The PDK used here is ASAP7 with modified .lib files: the timing, capacitance and power values were changed, while the .lef, .gds and wire RC files are unchanged. All results below are for the modified .lib, and differ from what the original PDK gives.

[src/rtl/down_fifo_pkg.sv]
// rtl/down_fifo_pkg.sv - shared types and constants for the downstream FIFO reader
package down_fifo_pkg;

    localparam int DEF_DATA_W = 32;

    typedef enum logic [1:0] {
        ST_IDLE  = 2'd0,
        ST_RUN   = 2'd1,
        ST_DRAIN = 2'd2
    } state_t;

    // Buffer entry layout, MSB first: {eof, sof, data}
    typedef struct packed {
        logic                  eof;
        logic                  sof;
        logic [DEF_DATA_W-1:0] data;
    } entry_t;

    function automatic int entry_width(input int data_w);
        return data_w + 2;
    endfunction

endpackage

[src/rtl/down_fifo_skid_buf.sv]
// rtl/down_fifo_skid_buf.sv - small circular buffer hiding the FIFO read latency
module down_fifo_skid_buf #(
    parameter int WIDTH = 34,
    parameter int DEPTH = 4
) (
    input  logic                   clk_i,
    input  logic                   reset_n_i,
    input  logic                   wr_en,
    input  logic [WIDTH-1:0]       wr_dat,
    input  logic                   rd_en,
    output logic [WIDTH-1:0]       rd_dat,
    output logic [$clog2(DEPTH):0] occ
);

    localparam int PW = $clog2(DEPTH);
    localparam int OW = PW + 1;

    logic [WIDTH-1:0] mem [DEPTH];
    logic [PW-1:0]    wr_ptr;
    logic [PW-1:0]    rd_ptr;
    logic             do_wr;
    logic             do_rd;

    // A write into a full buffer is only taken when a read frees a slot in the same cycle
    assign do_rd = rd_en && (occ != '0);
    assign do_wr = wr_en && ((occ != OW'(DEPTH)) || do_rd);

    always_ff @(posedge clk_i or negedge reset_n_i) begin
        if (!reset_n_i) begin
            for (int i = 0; i < DEPTH; i++) begin
                mem[i] <= '0;
            end
            wr_ptr <= '0;
            rd_ptr <= '0;
            occ    <= '0;
        end else begin
            if (do_wr) begin
                mem[wr_ptr] <= wr_dat;
                wr_ptr      <= wr_ptr + PW'(1);
            end
            if (do_rd) begin
                rd_ptr <= rd_ptr + PW'(1);
            end
            case ({do_wr, do_rd})
                2'b10:   occ <= occ + OW'(1);
                2'b01:   occ <= occ - OW'(1);
                default: occ <= occ;
            endcase
        end
    end

    assign rd_dat = mem[rd_ptr];

endmodule

[src/rtl/down_fifo_reader.sv]
// rtl/down_fifo_reader.sv - credit-managed downstream FIFO reader producing framed stream words
module down_fifo_reader
    import down_fifo_pkg::*;
#(
    parameter int DATA_W     = DEF_DATA_W,
    parameter int RD_LATENCY = 1,
    parameter int BUF_DEPTH  = 4,
    parameter int FRAME_LEN  = 256
) (
    input  logic              clk_i,
    input  logic              reset_n_i,
    input  logic              enable_i,
    input  logic              fifo_empty_i,
    input  logic [DATA_W-1:0] fifo_dat_i,
    output logic              fifo_rd_o,
    output logic [DATA_W-1:0] tx_data_o,
    output logic              tx_valid_o,
    input  logic              tx_ready_i,
    output logic              tx_sof_o,
    output logic              tx_eof_o,
    output logic              busy_o,
    output logic [15:0]       frame_cnt_o,
    output logic [31:0]       word_cnt_o,
    output logic              ovf_err_o
);

    localparam int          EW       = entry_width(DATA_W);
    localparam int          OW       = $clog2(BUF_DEPTH) + 1;
    localparam int          LW       = $clog2(RD_LATENCY + 2);
    localparam logic [15:0] LAST_POS = 16'(FRAME_LEN - 1);
    localparam logic [OW-1:0] DEPTH_O = OW'(BUF_DEPTH);
    localparam logic [31:0] DEPTH_U  = 32'(BUF_DEPTH);

    state_t          state;
    logic [15:0]     rd_pos;
    logic [15:0]     rd_pos_nxt;
    logic [OW-1:0]   occ;
    logic [LW-1:0]   inflight;
    logic [EW-1:0]   head;
    logic            accept;
    logic            issue;
    logic            state_allows;
    logic            credit_ok;
    logic            at_last;
    logic            tag_sof;
    logic            tag_eof;
    logic            ret_v;
    logic            ret_sof;
    logic            ret_eof;

    assign tx_valid_o = (occ != '0);
    assign accept     = tx_valid_o && tx_ready_i;
    assign tx_data_o  = head[DATA_W-1:0];
    assign tx_sof_o   = tx_valid_o && head[DATA_W];
    assign tx_eof_o   = tx_valid_o && head[DATA_W+1];

    assign at_last      = (rd_pos == LAST_POS);
    assign tag_sof      = (rd_pos == 16'd0);
    assign tag_eof      = at_last;
    // DRAIN only finishes the frame already started; rd_pos==0 means it is complete
    assign state_allows = (state == ST_RUN) || ((state == ST_DRAIN) && (rd_pos != 16'd0));
    assign credit_ok    = (32'(occ) + 32'(inflight)) < (DEPTH_U + 32'(accept));
    assign issue        = state_allows && !fifo_empty_i && credit_ok;
    assign fifo_rd_o    = issue;

    assign busy_o = (state != ST_IDLE) || (occ != '0) || (inflight != '0);

    always_comb begin
        rd_pos_nxt = rd_pos;
        if (issue) begin
            rd_pos_nxt = at_last ? 16'd0 : rd_pos + 16'd1;
        end
    end

    if (RD_LATENCY == 0) begin : g_fwft
        assign ret_v    = issue;
        assign ret_sof  = tag_sof;
        assign ret_eof  = tag_eof;
        assign inflight = '0;
    end else begin : g_pipe
        logic [RD_LATENCY-1:0] pv;
        logic [RD_LATENCY-1:0] ps;
        logic [RD_LATENCY-1:0] pe;

        always_ff @(posedge clk_i or negedge reset_n_i) begin
            if (!reset_n_i) begin
                pv <= '0;
                ps <= '0;
                pe <= '0;
            end else begin
                pv[0] <= issue;
                ps[0] <= tag_sof;
                pe[0] <= tag_eof;
                for (int i = 1; i < RD_LATENCY; i++) begin
                    pv[i] <= pv[i-1];
                    ps[i] <= ps[i-1];
                    pe[i] <= pe[i-1];
                end
            end
        end

        always_comb begin
            inflight = '0;
            for (int i = 0; i < RD_LATENCY; i++) begin
                inflight = inflight + LW'(pv[i]);
            end
        end

        assign ret_v   = pv[RD_LATENCY-1];
        assign ret_sof = ps[RD_LATENCY-1];
        assign ret_eof = pe[RD_LATENCY-1];
    end

    down_fifo_skid_buf #(
        .WIDTH (EW),
        .DEPTH (BUF_DEPTH)
    ) u_buf (
        .clk_i     (clk_i),
        .reset_n_i (reset_n_i),
        .wr_en     (ret_v),
        .wr_dat    ({ret_eof, ret_sof, fifo_dat_i}),
        .rd_en     (accept),
        .rd_dat    (head),
        .occ       (occ)
    );

    always_ff @(posedge clk_i or negedge reset_n_i) begin
        if (!reset_n_i) begin
            state       <= ST_IDLE;
            rd_pos      <= 16'd0;
            word_cnt_o  <= 32'd0;
            frame_cnt_o <= 16'd0;
            ovf_err_o   <= 1'b0;
        end else begin
            rd_pos <= rd_pos_nxt;
            if (accept) begin
                word_cnt_o <= word_cnt_o + 32'd1;
                if (tx_eof_o) begin
                    frame_cnt_o <= frame_cnt_o + 16'd1;
                end
            end
            if (ret_v && (occ == DEPTH_O) && !accept) begin
                ovf_err_o <= 1'b1;
            end
            case (state)
                ST_IDLE: begin
                    if (enable_i) state <= ST_RUN;
                end
                ST_RUN: begin
                    if (!enable_i) state <= (rd_pos_nxt == 16'd0) ? ST_IDLE : ST_DRAIN;
                end
                ST_DRAIN: begin
                    if (enable_i)                  state <= ST_RUN;
                    else if (rd_pos_nxt == 16'd0)  state <= ST_IDLE;
                end
                default: state <= ST_IDLE;
            endcase
        end
    end

endmodule

[config.mk]
export PLATFORM = asap7
export DESIGN_NAME = down_fifo_reader
export DESIGN_NICKNAME = d
export VERILOG_FILES = /design/src/rtl/down_fifo_pkg.sv /design/src/rtl/down_fifo_skid_buf.sv /design/src/rtl/down_fifo_reader.sv
export SDC_FILE = /design/constraint.sdc
export NUM_CORES = 1
export LEC_CHECK = 0
export BC_NLDM_LIB_FILES = /design/modified/asap7sc7p5t_AO_RVT_FF_nldm_211120.lib /design/modified/asap7sc7p5t_INVBUF_RVT_FF_nldm_220122.lib /design/modified/asap7sc7p5t_OA_RVT_FF_nldm_211120.lib /design/modified/asap7sc7p5t_SIMPLE_RVT_FF_nldm_211120.lib /design/modified/asap7sc7p5t_SEQ_RVT_FF_nldm_220123.lib
export BUFFER_PORTS_ARGS = -buffer_cell BUFx2_ASAP7_75t_R
export CORE_MARGIN = 1
export CORE_UTILIZATION = 50
export CORNER = BC
export CTS_BUF_LIST = BUFx4_ASAP7_75t_R BUFx8_ASAP7_75t_R BUFx16f_ASAP7_75t_R
export DETAILED_ROUTE_END_ITERATION = 12
export GPL_TIMING_DRIVEN = 1
export PLACE_DENSITY = 0.68
export SLEW_MARGIN = 10
export SYNTH_ARGS = -nofsm -noshare
export SYNTH_HDL_FRONTEND = slang
export SYNTH_SLANG_ARGS = --single-unit
export TNS_END_PERCENT = 100
[constraint.sdc]
# times in ps, capacitances in fF
create_clock -name clk_i -period 1181 [get_ports clk_i]
set_input_delay 295.25 -clock clk_i [delete_from_list [all_inputs] [get_ports clk_i]]
set_output_delay 295.25 -clock clk_i [all_outputs]
set_load 2 [all_outputs]
[asap7_excerpts/config.mk]
# Some lines of asap7/config.mk
# The design's config.mk overrides what is set with ?=.
export DONT_USE_CELLS          = *x1p*_ASAP7* *xp*_ASAP7*
export DONT_USE_CELLS          += SDF* ICG*
export IO_PLACER_H             ?= M4
export IO_PLACER_V             ?= M5
export MIN_ROUTING_LAYER       ?= M2
export MIN_CLK_ROUTING_LAYER   ?= M4
export MAX_ROUTING_LAYER       ?= M7
[asap7_excerpts/tech.lef]
# Some lines of asap7/lef/asap7_tech_1x_201209.lef
LAYER M2
  TYPE ROUTING ;
  DIRECTION HORIZONTAL ;
  WIDTH 0.018 ;
  PITCH 0.045 0.036 ;
END M2
LAYER M3
  TYPE ROUTING ;
  DIRECTION VERTICAL ;
  PITCH 0.036 ;
  WIDTH 0.018 ;
END M3
LAYER M4
  TYPE ROUTING ;
  DIRECTION HORIZONTAL ;
  PITCH 0.048 ;
  WIDTH 0.024 ;
END M4
LAYER M5
  TYPE ROUTING ;
  DIRECTION VERTICAL ;
  PITCH 0.048 ;
  WIDTH 0.024 ;
END M5
LAYER M6
  TYPE ROUTING ;
  DIRECTION HORIZONTAL ;
  PITCH 0.064 ;
  WIDTH 0.032 ;
END M6
LAYER M7
  TYPE ROUTING ;
  DIRECTION VERTICAL ;
  PITCH 0.064 ;
  WIDTH 0.032 ;
  TYPE ROUTING ;
  DIRECTION VERTICAL ;
END M7
# Some lines of asap7/lef/asap7sc7p5t_28_R_1x_220121a.lef
SITE asap7sc7p5t
  CLASS CORE ;
  SIZE 0.054 BY 0.270 ;
END asap7sc7p5t
[asap7_excerpts/setRC.tcl]
# Some lines of asap7/setRC.tcl
# Resistance in kohm and capacitance in fF, per um of wire. Final timing uses extracted values instead.
set_layer_rc -layer M2 -resistance 4.62311E-02 -capacitance 1.84542E-01
set_layer_rc -layer M3 -resistance 3.63251E-02 -capacitance 1.53955E-01
set_layer_rc -layer M4 -resistance 2.03083E-02 -capacitance 1.89434E-01
set_layer_rc -layer M5 -resistance 1.93005E-02 -capacitance 1.71593E-01
set_layer_rc -layer M6 -resistance 1.18619E-02 -capacitance 1.76146E-01
set_layer_rc -layer M7 -resistance 1.25311E-02 -capacitance 1.47030E-01
set_wire_rc -signal -resistance 3.23151E-02 -capacitance 1.73323E-01
set_wire_rc -clock -resistance 5.13971E-02 -capacitance 1.44549E-01
[asap7_excerpts/modified/cells.lib]
/* modified .lib: these are not the original PDK's values */
/* Excerpt of the modified library that the flow read. Cells: for some kinds of gate, the type with
   the most total area after synthesis. It also covers part of the worst setup path after synthesis.
   Delay tables are given for some arcs of that path, cut to the rows and columns near its slews and
   loads. The other tables are samples, cut to their first index points. Units and nominal
   conditions, the same in each file, are given once. Everything else is left out. */
/* /design/modified/asap7sc7p5t_AO_RVT_FF_nldm_211120.lib (modified) */
library (asap7sc7p5t_AO_RVT_FF_nldm_211120) {
  delay_model : table_lookup;
  capacitive_load_unit (1,ff);
  leakage_power_unit : "1pW";
  time_unit : "1ps";
  voltage_unit : "1V";
  input_threshold_pct_fall : 50;
  input_threshold_pct_rise : 50;
  nom_voltage : 0.77;
  output_threshold_pct_fall : 50;
  output_threshold_pct_rise : 50;
  slew_lower_threshold_pct_fall : 10;
  slew_lower_threshold_pct_rise : 10;
  slew_upper_threshold_pct_fall : 90;
  slew_upper_threshold_pct_rise : 90;
  lu_table_template (delay_template_7x7_x1) {
    variable_1 : input_net_transition;
    variable_2 : total_output_net_capacitance;
  }
  power_lut_template (power_template_7x7_x1) {
    variable_1 : input_transition_time;
    variable_2 : total_output_net_capacitance;
  }
  cell (AO21x1_ASAP7_75t_R) {
    area : 0.08748;
    leakage_power () {
      value : 98.4181;
    }
    pin (Y) {
      direction : output;
      function : "(A1 * A2) + (B)";
      timing () {
        related_pin : "A1";
        timing_sense : positive_unate;
        timing_type : combinational;
        cell_rise (delay_template_7x7_x1) {
          index_1 ("5, 10, 20");
          index_2 ("0.72, 1.44, 2.88");
          values ( \
            "18.5813, 22.0092, 28.149", \
            "19.9044, 23.3378, 29.4695", \
            "22.0949, 25.5912, 31.7881" \
          );
        }
      }
      internal_power () {
        related_pin : "B";
        when : "(!A1 * !A2)";
        rise_power (power_template_7x7_x1) {
          index_1 ("5, 10");
          index_2 ("0.72, 1.44");
          values ( \
            "0.122072, 0.127815", \
            "0.11621, 0.120936" \
          );
        }
      }
    }
    pin (A1) {
      direction : input;
      capacitance : 0.558007;
    }
    pin (A2) {
      direction : input;
      capacitance : 0.570756;
    }
    pin (B) {
      direction : input;
      capacitance : 0.571017;
    }
  }
}
/* /design/modified/asap7sc7p5t_INVBUF_RVT_FF_nldm_220122.lib (modified) */
library (asap7sc7p5t_INVBUF_RVT_FF_nldm_211120) {
  lu_table_template (delay_template_7x7_x1) {
    variable_1 : input_net_transition;
    variable_2 : total_output_net_capacitance;
  }
  cell (BUFx2_ASAP7_75t_R) {
    area : 0.0729;
    leakage_power () {
      value : 122.64;
    }
    pin (Y) {
      direction : output;
      function : "A";
      timing () {
        related_pin : "A";
        timing_sense : positive_unate;
        timing_type : combinational;
        cell_fall (delay_template_7x7_x1) {
          index_1 ("5, 10");
          index_2 ("2.88, 5.76, 11.52");
          values ( \
            "15.2934, 19.0326, 25.8357", \
            "16.9002, 20.6107, 27.4118" \
          );
        }
      }
    }
    pin (A) {
      direction : input;
      capacitance : 0.403929;
    }
  }
  cell (INVx1_ASAP7_75t_R) {
    area : 0.04374;
    leakage_power () {
      value : 29.6807;
    }
    pin (Y) {
      direction : output;
      function : "!A";
      timing () {
        related_pin : "A";
        timing_sense : negative_unate;
        timing_type : combinational;
        cell_rise (delay_template_7x7_x1) {
          index_1 ("5, 10, 20");
          index_2 ("0.72, 1.44");
          values ( \
            "6.07471, 8.38454", \
            "7.80342, 10.3514", \
            "10.2499, 13.6344" \
          );
        }
      }
    }
    pin (A) {
      direction : input;
      capacitance : 0.642693;
    }
  }
}
/* /design/modified/asap7sc7p5t_OA_RVT_FF_nldm_211120.lib (modified) */
library (asap7sc7p5t_OA_RVT_FF_nldm_211120) {
  lu_table_template (delay_template_7x7_x1) {
    variable_1 : input_net_transition;
    variable_2 : total_output_net_capacitance;
  }
  cell (OA21x2_ASAP7_75t_R) {
    area : 0.10206;
    pin (Y) {
      direction : output;
      function : "(A1 * B) + (A2 * B)";
      timing () {
        related_pin : "A1";
        timing_sense : positive_unate;
        timing_type : combinational;
        cell_fall (delay_template_7x7_x1) {
          index_1 ("10, 20");
          index_2 ("1.44, 2.88");
          values ( \
            "26.9028, 30.5988", \
            "30.1795, 33.864" \
          );
        }
      }
    }
    pin (A1) {
      direction : input;
      capacitance : 0.414299;
    }
    pin (A2) {
      direction : input;
      capacitance : 0.434488;
    }
    pin (B) {
      direction : input;
      capacitance : 0.426335;
    }
  }
  cell (OAI21x1_ASAP7_75t_R) {
    area : 0.11664;
    leakage_power () {
      value : 148.351;
    }
    pin (Y) {
      direction : output;
      function : "(!A1 * !A2) + (!B)";
    }
    pin (A1) {
      direction : input;
      capacitance : 0.830271;
    }
    pin (A2) {
      direction : input;
      capacitance : 0.722876;
    }
    pin (B) {
      direction : input;
      capacitance : 0.923856;
    }
  }
}
/* /design/modified/asap7sc7p5t_SIMPLE_RVT_FF_nldm_211120.lib (modified) */
library (asap7sc7p5t_SIMPLE_RVT_FF_nldm_250407) {
  lu_table_template (delay_template_7x7) {
    variable_1 : input_net_transition;
    variable_2 : total_output_net_capacitance;
  }
  power_lut_template (power_template_7x7) {
    variable_1 : input_transition_time;
    variable_2 : total_output_net_capacitance;
  }
  cell (AND2x2_ASAP7_75t_R) {
    area : 0.08748;
    cell_leakage_power : 90.4756;
    leakage_power () {
      value : 90.4756;
    }
    pin (Y) {
      direction : output;
      function : "(A * B)";
      timing () {
        related_pin : "A";
        timing_sense : positive_unate;
        timing_type : combinational;
        cell_fall (delay_template_7x7) {
          index_1 ("5, 10, 20");
          index_2 ("1.44, 2.88");
          values ( \
            "12.5706, 14.4883", \
            "14.0163, 15.9342", \
            "16.8433, 18.7621" \
          );
        }
      }
    }
    pin (A) {
      direction : input;
      capacitance : 0.384558;
    }
    pin (B) {
      direction : input;
      capacitance : 0.392367;
    }
  }
  cell (NAND2x1_ASAP7_75t_R) {
    area : 0.08748;
    cell_leakage_power : 81.7855;
    leakage_power () {
      value : 81.7855;
    }
    pin (Y) {
      direction : output;
      function : "(!A) + (!B)";
      timing () {
        related_pin : "A";
        timing_sense : negative_unate;
        timing_type : combinational;
        cell_rise (delay_template_7x7) {
          index_1 ("5, 10, 20");
          index_2 ("0.72, 1.44, 2.88");
          values ( \
            "11.7875, 14.8309, 20.7469", \
            "14.2788, 17.3405, 23.2967", \
            "18.6873, 22.3302, 28.5213" \
          );
        }
      }
    }
    pin (A) {
      direction : input;
      capacitance : 0.884764;
    }
    pin (B) {
      direction : input;
      capacitance : 0.886051;
    }
  }
  cell (NOR2x1_ASAP7_75t_R) {
    area : 0.08748;
    cell_leakage_power : 52.2951;
    leakage_power () {
      value : 52.2951;
    }
    pin (Y) {
      direction : output;
      function : "(!A * !B)";
      internal_power () {
        related_pin : "B";
        rise_power (power_template_7x7) {
          index_1 ("5, 10, 20");
          index_2 ("0.72, 1.44, 2.88");
          values ( \
            "0.390461, 0.399484, 0.406742", \
            "0.380428, 0.387911, 0.397773", \
            "0.378655, 0.382452, 0.388741" \
          );
        }
      }
    }
    pin (A) {
      direction : input;
      capacitance : 0.871552;
    }
    pin (B) {
      direction : input;
      capacitance : 0.883352;
    }
  }
  cell (NOR3x1_ASAP7_75t_R) {
    area : 0.16038;
    pin (Y) {
      direction : output;
      function : "(!A * !B * !C)";
      timing () {
        related_pin : "C";
        timing_sense : negative_unate;
        timing_type : combinational;
        cell_rise (delay_template_7x7) {
          index_1 ("5, 10, 20, 40");
          index_2 ("1.44, 2.88, 5.76, 11.52");
          values ( \
            "10.8501, 14.7137, 22.3713, 37.6263", \
            "12.0318, 15.9122, 23.5778, 38.8287", \
            "13.7808, 17.8707, 25.5671, 40.8506", \
            "16.0365, 20.579, 28.9152, 44.3903" \
          );
        }
      }
    }
    pin (A) {
      direction : input;
      capacitance : 1.14818;
    }
    pin (B) {
      direction : input;
      capacitance : 1.11719;
    }
    pin (C) {
      direction : input;
      capacitance : 1.08576;
    }
  }
  cell (OR2x2_ASAP7_75t_R) {
    area : 0.08748;
    cell_leakage_power : 182.626;
    leakage_power () {
      value : 182.626;
    }
    pin (Y) {
      direction : output;
      function : "(A) + (B)";
      timing () {
        related_pin : "A";
        timing_sense : positive_unate;
        timing_type : combinational;
        cell_rise (delay_template_7x7) {
          index_1 ("5, 10");
          index_2 ("1.44, 2.88, 5.76");
          values ( \
            "18.9973, 22.1299, 27.6522", \
            "21.0731, 24.1975, 29.73" \
          );
        }
      }
    }
    pin (A) {
      direction : input;
      capacitance : 0.528189;
    }
    pin (B) {
      direction : input;
      capacitance : 0.526279;
    }
  }
  cell (TIEHIx1_ASAP7_75t_R) {
    area : 0.04374;
    cell_leakage_power : 1.21943;
    leakage_power () {
      value : 1.21943;
    }
    pin (H) {
      direction : output;
      function : "1";
    }
  }
  cell (XNOR2x2_ASAP7_75t_R) {
    area : 0.16038;
    cell_leakage_power : 163.627;
    leakage_power () {
      value : 163.627;
    }
    pin (Y) {
      direction : output;
      function : "(A * B) + (!A * !B)";
      timing () {
        related_pin : "A";
        timing_sense : non_unate;
        timing_type : combinational;
        cell_rise (delay_template_7x7) {
          index_1 ("5, 10");
          index_2 ("1.44, 2.88, 5.76");
          values ( \
            "18.6618, 20.7024, 24.3662", \
            "19.7016, 21.7472, 25.4072" \
          );
        }
      }
    }
    pin (A) {
      direction : input;
      capacitance : 0.919904;
    }
    pin (B) {
      direction : input;
      capacitance : 0.862189;
    }
  }
}
/* /design/modified/asap7sc7p5t_SEQ_RVT_FF_nldm_220123.lib (modified) */
library (asap7sc7p5t_SEQ_RVT_FF_nldm_220123) {
  lu_table_template (delay_template_7x7) {
    variable_1 : input_net_transition;
    variable_2 : total_output_net_capacitance;
  }
  power_lut_template (passive_power_template_7x1) {
    variable_1 : input_transition_time;
  }
  cell (DFFASRHQNx1_ASAP7_75t_R) {
    area : 0.37908;
    leakage_power () {
      value : 162.07;
    }
    pin (QN) {
      direction : output;
      function : "IQN";
      timing () {
        related_pin : "CLK";
        timing_sense : non_unate;
        timing_type : rising_edge;
        cell_rise (delay_template_7x7) {
          index_1 ("5, 10, 20");
          index_2 ("0.72, 1.44");
          values ( \
            "36.9439, 40.4758", \
            "38.459, 42.001", \
            "41.1668, 44.7092" \
          );
        }
      }
    }
    pin (CLK) {
      direction : input;
      capacitance : 0.337112;
      internal_power () {
        when : "(!D * !RESETN * !SETN * !QN)";
        rise_power (passive_power_template_7x1) {
          index_1 ("5, 10");
          values ( \
            "0.26091, 0.257135" \
          );
        }
      }
    }
    pin (D) {
      direction : input;
      capacitance : 0.417697;
    }
    pin (RESETN) {
      direction : input;
      capacitance : 0.537949;
    }
    pin (SETN) {
      direction : input;
      capacitance : 0.780188;
    }
    ff (IQN,IQNN) {
      clear : "!SETN";
      clocked_on : "CLK";
      next_state : "!D";
      preset : "!RESETN";
    }
  }
}
The following results are with the modified .lib, not the original.
**After elaboration in Yosys (flattened, before gate mapping)**

Cells that the tools add are included.

- Flip-flop bits (word level): 213
- Input port bits: 37
- Word-level logic and storage cells: 81

- Equal/unequal tests: 10
- Bitwise gates (word level): 2
- $add $sub $neg: 9
- Magnitude comparators: 4
- Multiplexer cells: 15
- Reduce and logical (&&, ||, !) cells: 26

Operators with widths:

| cell | number |
|---|---|
| bitwise mux 136 bit | 1 |
| 2-to-1 mux 34 bit | 3 |
| binary-select mux 34 bit (select 2 bit) | 1 |
| demux 34 bit (select 2 bit) | 1 |
| adder 16 x 1 -> 16 bit, second input constant | 2 |
| adder 32 x 1 -> 32 bit, second input constant | 1 |
| zero test 16 bit | 2 |
| 2-to-1 mux 16 bit | 2 |
| equality test 16 x 8 -> 1 bit, second input constant | 1 |
| nonzero test 16 bit | 1 |
| logical AND 1 bit | 11 |
| 2-to-1 mux 2 bit | 5 |
| >= comparator 3 bit, second input constant | 2 |
| inverter 2 -> 3 bit | 2 |
| one-hot mux 2 bit (3 select lines) | 1 |
| one-hot mux 3 bit (2 select lines) | 1 |
| adder 2 x 1 -> 2 bit, second input constant | 2 |
| adder 3 x 1 -> 4 bit | 1 |
| adder 3 x 1 -> 4 bit, first input constant | 1 |
| equality test 2 x 1 -> 1 bit, second input constant | 2 |
| equality test 2 bit, second input constant | 2 |
| logical OR 1 bit | 4 |
| less-than comparator 4 bit | 1 |
| != test 2 bit, second input constant | 2 |
| other kinds (12) | 14 |

**Depth between registers and ports, before layout**

- Depth in word-level cells: 10
- Mapped depth: 10

**By module**

From an unflattened synthesis, not the netlist that was laid out.

- Cells, all modules: 1080
- Area, all modules: 160.118 sq um

Modules (own cells, without submodules):

| module | seq. area each (sq um) | area an instance (sq um) | cells an instance | times used |
|---|---|---|---|---|
| down_fifo_skid_buf | 54.208 | 109.306 | 758 | 1 |
| down_fifo_reader | 26.536 | 50.811 | 322 | 1 |

**Least setup slack after synthesis**

No wires, ideal clock.

- Path kind: input port to output port
- Start: input port tx_ready_i
- End: output port fifo_rd_o
- Path buffers: 1
- Data arrival time: 392.2 ps
- Cell stages on the path: 5
- Setup slack: 493.6 ps
- Cell sequence: BUFx2 > OA21x2 > NOR3x1 > NOR2x1 > AND2x2

- Word-level cells in the longest chain between the ends: 4

RTL lines:

| what | RTL line | text |
|---|---|---|
| start, declared | down_fifo_reader.sv:18 | `input logic tx_ready_i,` |
| logical AND 1 bit | down_fifo_reader.sv:52 | `assign accept = tx_valid_o && tx_ready_i;` |
| adder 3 x 1 -> 4 bit | down_fifo_reader.sv:62 | `assign credit_ok = (32'(occ) + 32'(inflight)) < (DEPTH_U + 32'(accept));` |
| less-than comparator 4 bit | down_fifo_reader.sv:62 |  |
| logical AND 1 bit | down_fifo_reader.sv:63 | `assign issue = state_allows && !fifo_empty_i && credit_ok;` |
| end, declared | down_fifo_reader.sv:15 | `output logic fifo_rd_o,` |

Every way passes these cells.

**Worst setup path after layout**

- Start: register u_buf.rd_ptr[1]
- End: output port tx_data_o[15]

- Word-level cells in the longest chain between the ends: 4

RTL lines:

| what | RTL line | text |
|---|---|---|
| start, declared | down_fifo_skid_buf.sv:20 | `logic [PW-1:0] rd_ptr;` |
| start signal, assigned | down_fifo_skid_buf.sv:42 | `rd_ptr <= rd_ptr + PW'(1);` |
| inverter 2 -> 3 bit (implied by the code) | down_fifo_skid_buf.sv:52 | `assign rd_dat = mem[rd_ptr];` |
| binary-select mux 34 bit (select 2 bit) | down_fifo_skid_buf.sv:52 |  |
| 2-to-1 mux 34 bit (implied by the code) (2 in series) | down_fifo_skid_buf.sv:52 |  |
| end, declared | down_fifo_reader.sv:16 | `output logic [DATA_W-1:0] tx_data_o,` |

Every way passes these cells. The select of a mux whose other input is x is not followed.

**Use of the excerpt's cells after synthesis**

Instances and area:

| cell type | number | area of all instances (sq um) |
|---|---|---|
| DFFASRHQNx1 | 213 | 80.744 |
| AO21x1 | 165 | 14.434 |
| NOR2x1 | 109 | 9.535 |
| XNOR2x2 | 41 | 6.576 |
| BUFx2 | 72 | 5.249 |
| OAI21x1 | 45 | 5.249 |
| AND2x2 | 54 | 4.724 |
| INVx1 | 100 | 4.374 |
| OR2x2 | 47 | 4.112 |
| NAND2x1 | 45 | 3.937 |
| OA21x2 | 13 | 1.327 |
| NOR3x1 | 2 | 0.321 |
| TIEHIx1 | 1 | 0.044 |
| other types (12) | 129 | 14.755 |
| total | 1036 | 155.379 |

**Worst setup path after synthesis, arc by arc**

No wires, ideal clock.

- Path kind: input port to output port
- Input arrival: 295.2 ps

Arc by arc:

| cell type | timing arc | transitions | slew at the input (ps) | load (fF) | arc delay (ps) | arrival at the output (ps) |
|---|---|---|---|---|---|---|
| BUFx2 | A -> Y | fall -> fall | 0.0 | 5.05 | 16.5 | 311.8 |
| OA21x2 | A1 -> Y | fall -> fall | 15.3 | 1.09 | 27.7 | 339.5 |
| NOR3x1 | C -> Y | fall -> rise | 10.9 | 4.29 | 19.8 | 359.3 |
| NOR2x1 | A -> Y | rise -> fall | 31.5 | 1.43 | 15.5 | 374.8 |
| AND2x2 | A -> Y | fall -> fall | 17.1 | 2.42 | 17.3 | 392.2 |

- Data arrival time: 392.2 ps
- Data required time: 885.8 ps
- Setup slack: 493.6 ps

The following results are with the modified .lib, not the original.
==> qor.yml <==
powerDensity_nw_per_um2: 6020
clock-root-buffer: "BUFx4"
drive_gt1_share_pct: 28.3
pwr-share-clk_pct: 15.7
mostFrequentLayoutCells: "DFFASRHQNx1, TIEHIx1, AO21x1"
ys_seq_area_share_pct: 52.0
numCtsBuffers: 28
fill_cells: 1679
path_buf_inv: 2
worst_setup_path_end_kind: "primary output"
status: "complete, no violations"
p_switching_uw: 386
ctsHtreeMaxLevel: 1
clk_latency_ps: 65
slowest_stage: "DFFASRHQNx1"
vias_per_cell: 6.85
die_w_um: 19.6
drv_cap: 0
timing.final.crit_share_pct: 63.1
swShare_pct: 35.7
ir_drop_v: 0.00162
max_freq_ghz: 1.34
cts_resized: 0
cts_setup_buffers: 0
first_pass_iters: 3
path_cells: "INVx1 > OA211x2 > AO21x1 > BUFx2"
crit_required_ps: 886
max_stage_delay_ps: 117
area_delta_synth_final_pct: 15.7
cts_tree: "built"
power_frac_comb_pct: 45.4
ff_latch_area_um2: 80.7
die_area_um2: 385
grt_pass1_wl_mm: 4.69
multi_input_area_um2: 65.0
grt_pass1_vias: 9161
grt.total_usage_pct: 9.16
fp.dieH_um: 19.6
cp_top_family: "buffers and inverters"
syn_inst: 1036
antenna_cells: 0
vias: 10100
total_leakage_power_nw: 100
max_slew_margin_pct: 24.9
first_iter_violations: 359
setup_viol: 0
p_seq_share_pct: 38.9
grt_max_degree: 123
clk_pin_slew_ps: 9
tns_ps: 0
io-pin-count: 123
place.gp.congestion: 0.542
cp-start-kind: "flop"
postRouteAntennaNets: 0
dpl.hpwl_mm: 1.88
core_um2: 303
syn_area_per_cell_um2: 0.150
postLayoutCoreUtil_pct: 59.3
ys_types: 25
ys_seq_elements: 213
wire_per_inst_um: 1.99
p_int_uw: 696
syn_area_um2: 155
arrival_ps: 451
worst-setup-path-type: "reg2out"
worst_slew_pin_slew_ps: 240
rows: 64
cts_sinks: 213
hp-class: "reg2reg"
finalHoldViolCount: 0
skew_ps: 3.77
crit_path_max_fanout: 36
finalCriticalPeriod_ps: 746
routed_wl_mm: 2.94
grt-ovfl-total: 0
drc_errors: 0
nets: 1372
start_util_pct: 51.2
slew_viol_final: 0
port-buffer-count: 122
yosys_warnings: 1
cts_buffer_depth: 3
rsz0062_at_grt: "false"
cts-hold-fix-buffers: 0
[metrics by stage]
step	cell area (um^2)	setup slack (ps)	instances	hold slack, ps	power, mW
3_5_place_dp	173	471	1432	41.7	0.915
3_3_place_gp	173	472	1432	41.8	0.913
5_1_grt	180	406	1479	44.5	1.13
6_report	180	435	1479	42.7	1.08
2_1_floorplan	165	494	1248	39.7	0.821
4_1_cts	179	434	1478	42.0	1.09
[synth_stat cells]
cell type	instances	area, um^2
NAND3x1	1	0.160
AND3x1	11	0.962
OA21x2	13	1.33
XOR2x2	13	2.08
BUFx2	72	5.25
NAND2x1	45	3.94
TIEHIx1	1	0.0437
NOR3x1	2	0.321
NOR2x1	109	9.54
OA211x2	36	4.20
AOI21x1	5	0.583
AO21x1	165	14.4
AO32x1	2	0.233
XNOR2x2	41	6.58
OA31x2	1	0.219
OR4x1	13	1.33
OR2x2	47	4.11
AND4x1	6	0.612
OAI21x1	45	5.25
INVx1	100	4.37
DFFASRHQNx1	213	80.7
OR5x1	12	1.40
AO211x2	3	0.700
OR3x1	26	2.27
AND2x2	54	4.72
[worst register-to-register path, stage by stage (launching register included)]
cell and delay (ps):
DFFASRHQNx1 114, BUFx3 78, INVx1 37, BUFx3 46, AO211x2 45, AO211x2 35
OR5x1 59, OR5x1 57, OR3x1 34, XNOR2x2 20
[power by group through the flow]
stage	Combinational (mW)	Clock [mW]	Sequential, mW
3_3_place_gp	0.489	0	0.423
3_5_place_dp	0.492	0	0.424
5_1_grt	0.521	0.182	0.429
4_1_cts	0.494	0.173	0.421
2_1_floorplan	0.427	0	0.394
6_report	0.491	0.169	0.421
[kinds of logic after synthesis]
group	Yosys count	synth area share, %
compound gates	270	17.3
other cells	1	0.0282
buf+inv	172	6.19
xor+xnor	54	5.57
flops	213	52.0
simple gates	326	18.9
[final timing paths]
kind                            slack, ps                           to                         from  cells after the start
worst min register to register         43    u_buf.mem[67]$_DFFE_PN0P_    u_buf.mem[67]$_DFFE_PN0P_                      1
worst min-delay path                   43    u_buf.mem[67]$_DFFE_PN0P_    u_buf.mem[67]$_DFFE_PN0P_                      1
max in group asynchronous             835    u_buf.mem[69]$_DFFE_PN0P_                    reset_n_i                      2
worst max-delay path                  435                tx_data_o[15]  u_buf.rd_ptr[1]$_DFFE_PN0P_                      4
min in group asynchronous             235    word_cnt_o[3]$_DFFE_PN0P_                    reset_n_i                      1
worst max register to register        642  frame_cnt_o[15]$_DFFE_PN0P_  u_buf.rd_ptr[0]$_DFFE_PN0P_                      9
[layer usage]
metal / vias up / routed length (um) / track usage [%]
M3: 506 / 1420 / 18.1
M2: 5740 / 1170 / 22.7
M7: - / 0 / 0
M5: 0 / 123 / 2.48
M1: 3762 / - / -
M6: 0 / 0 / 0
M4: 117 / 225 / 1.74
[state kept, by name, summed over array words and instances, names as in the netlist]
name and flops:
ovf_err_o 1, u_buf.rd_ptr 2, g_pipe.pv 1, u_buf.occ 3, word_cnt_o 32, u_buf.mem 136, u_buf.wr_ptr 2, rd_pos 16
frame_cnt_o 16, g_pipe.pe 1, state 2, g_pipe.ps 1
[layout make-up]
class,count,share of cell area [%]
clock buffers,45,3.81
clock inverters,1,0.0324
inverters,100,2.43
multi-input cells,650,36.1
flip-flops and latches,213,44.9
well taps,128,2.08
tie cells,213,5.18
repair buffers,129,5.42
Power figures use the tool's default switching activity.
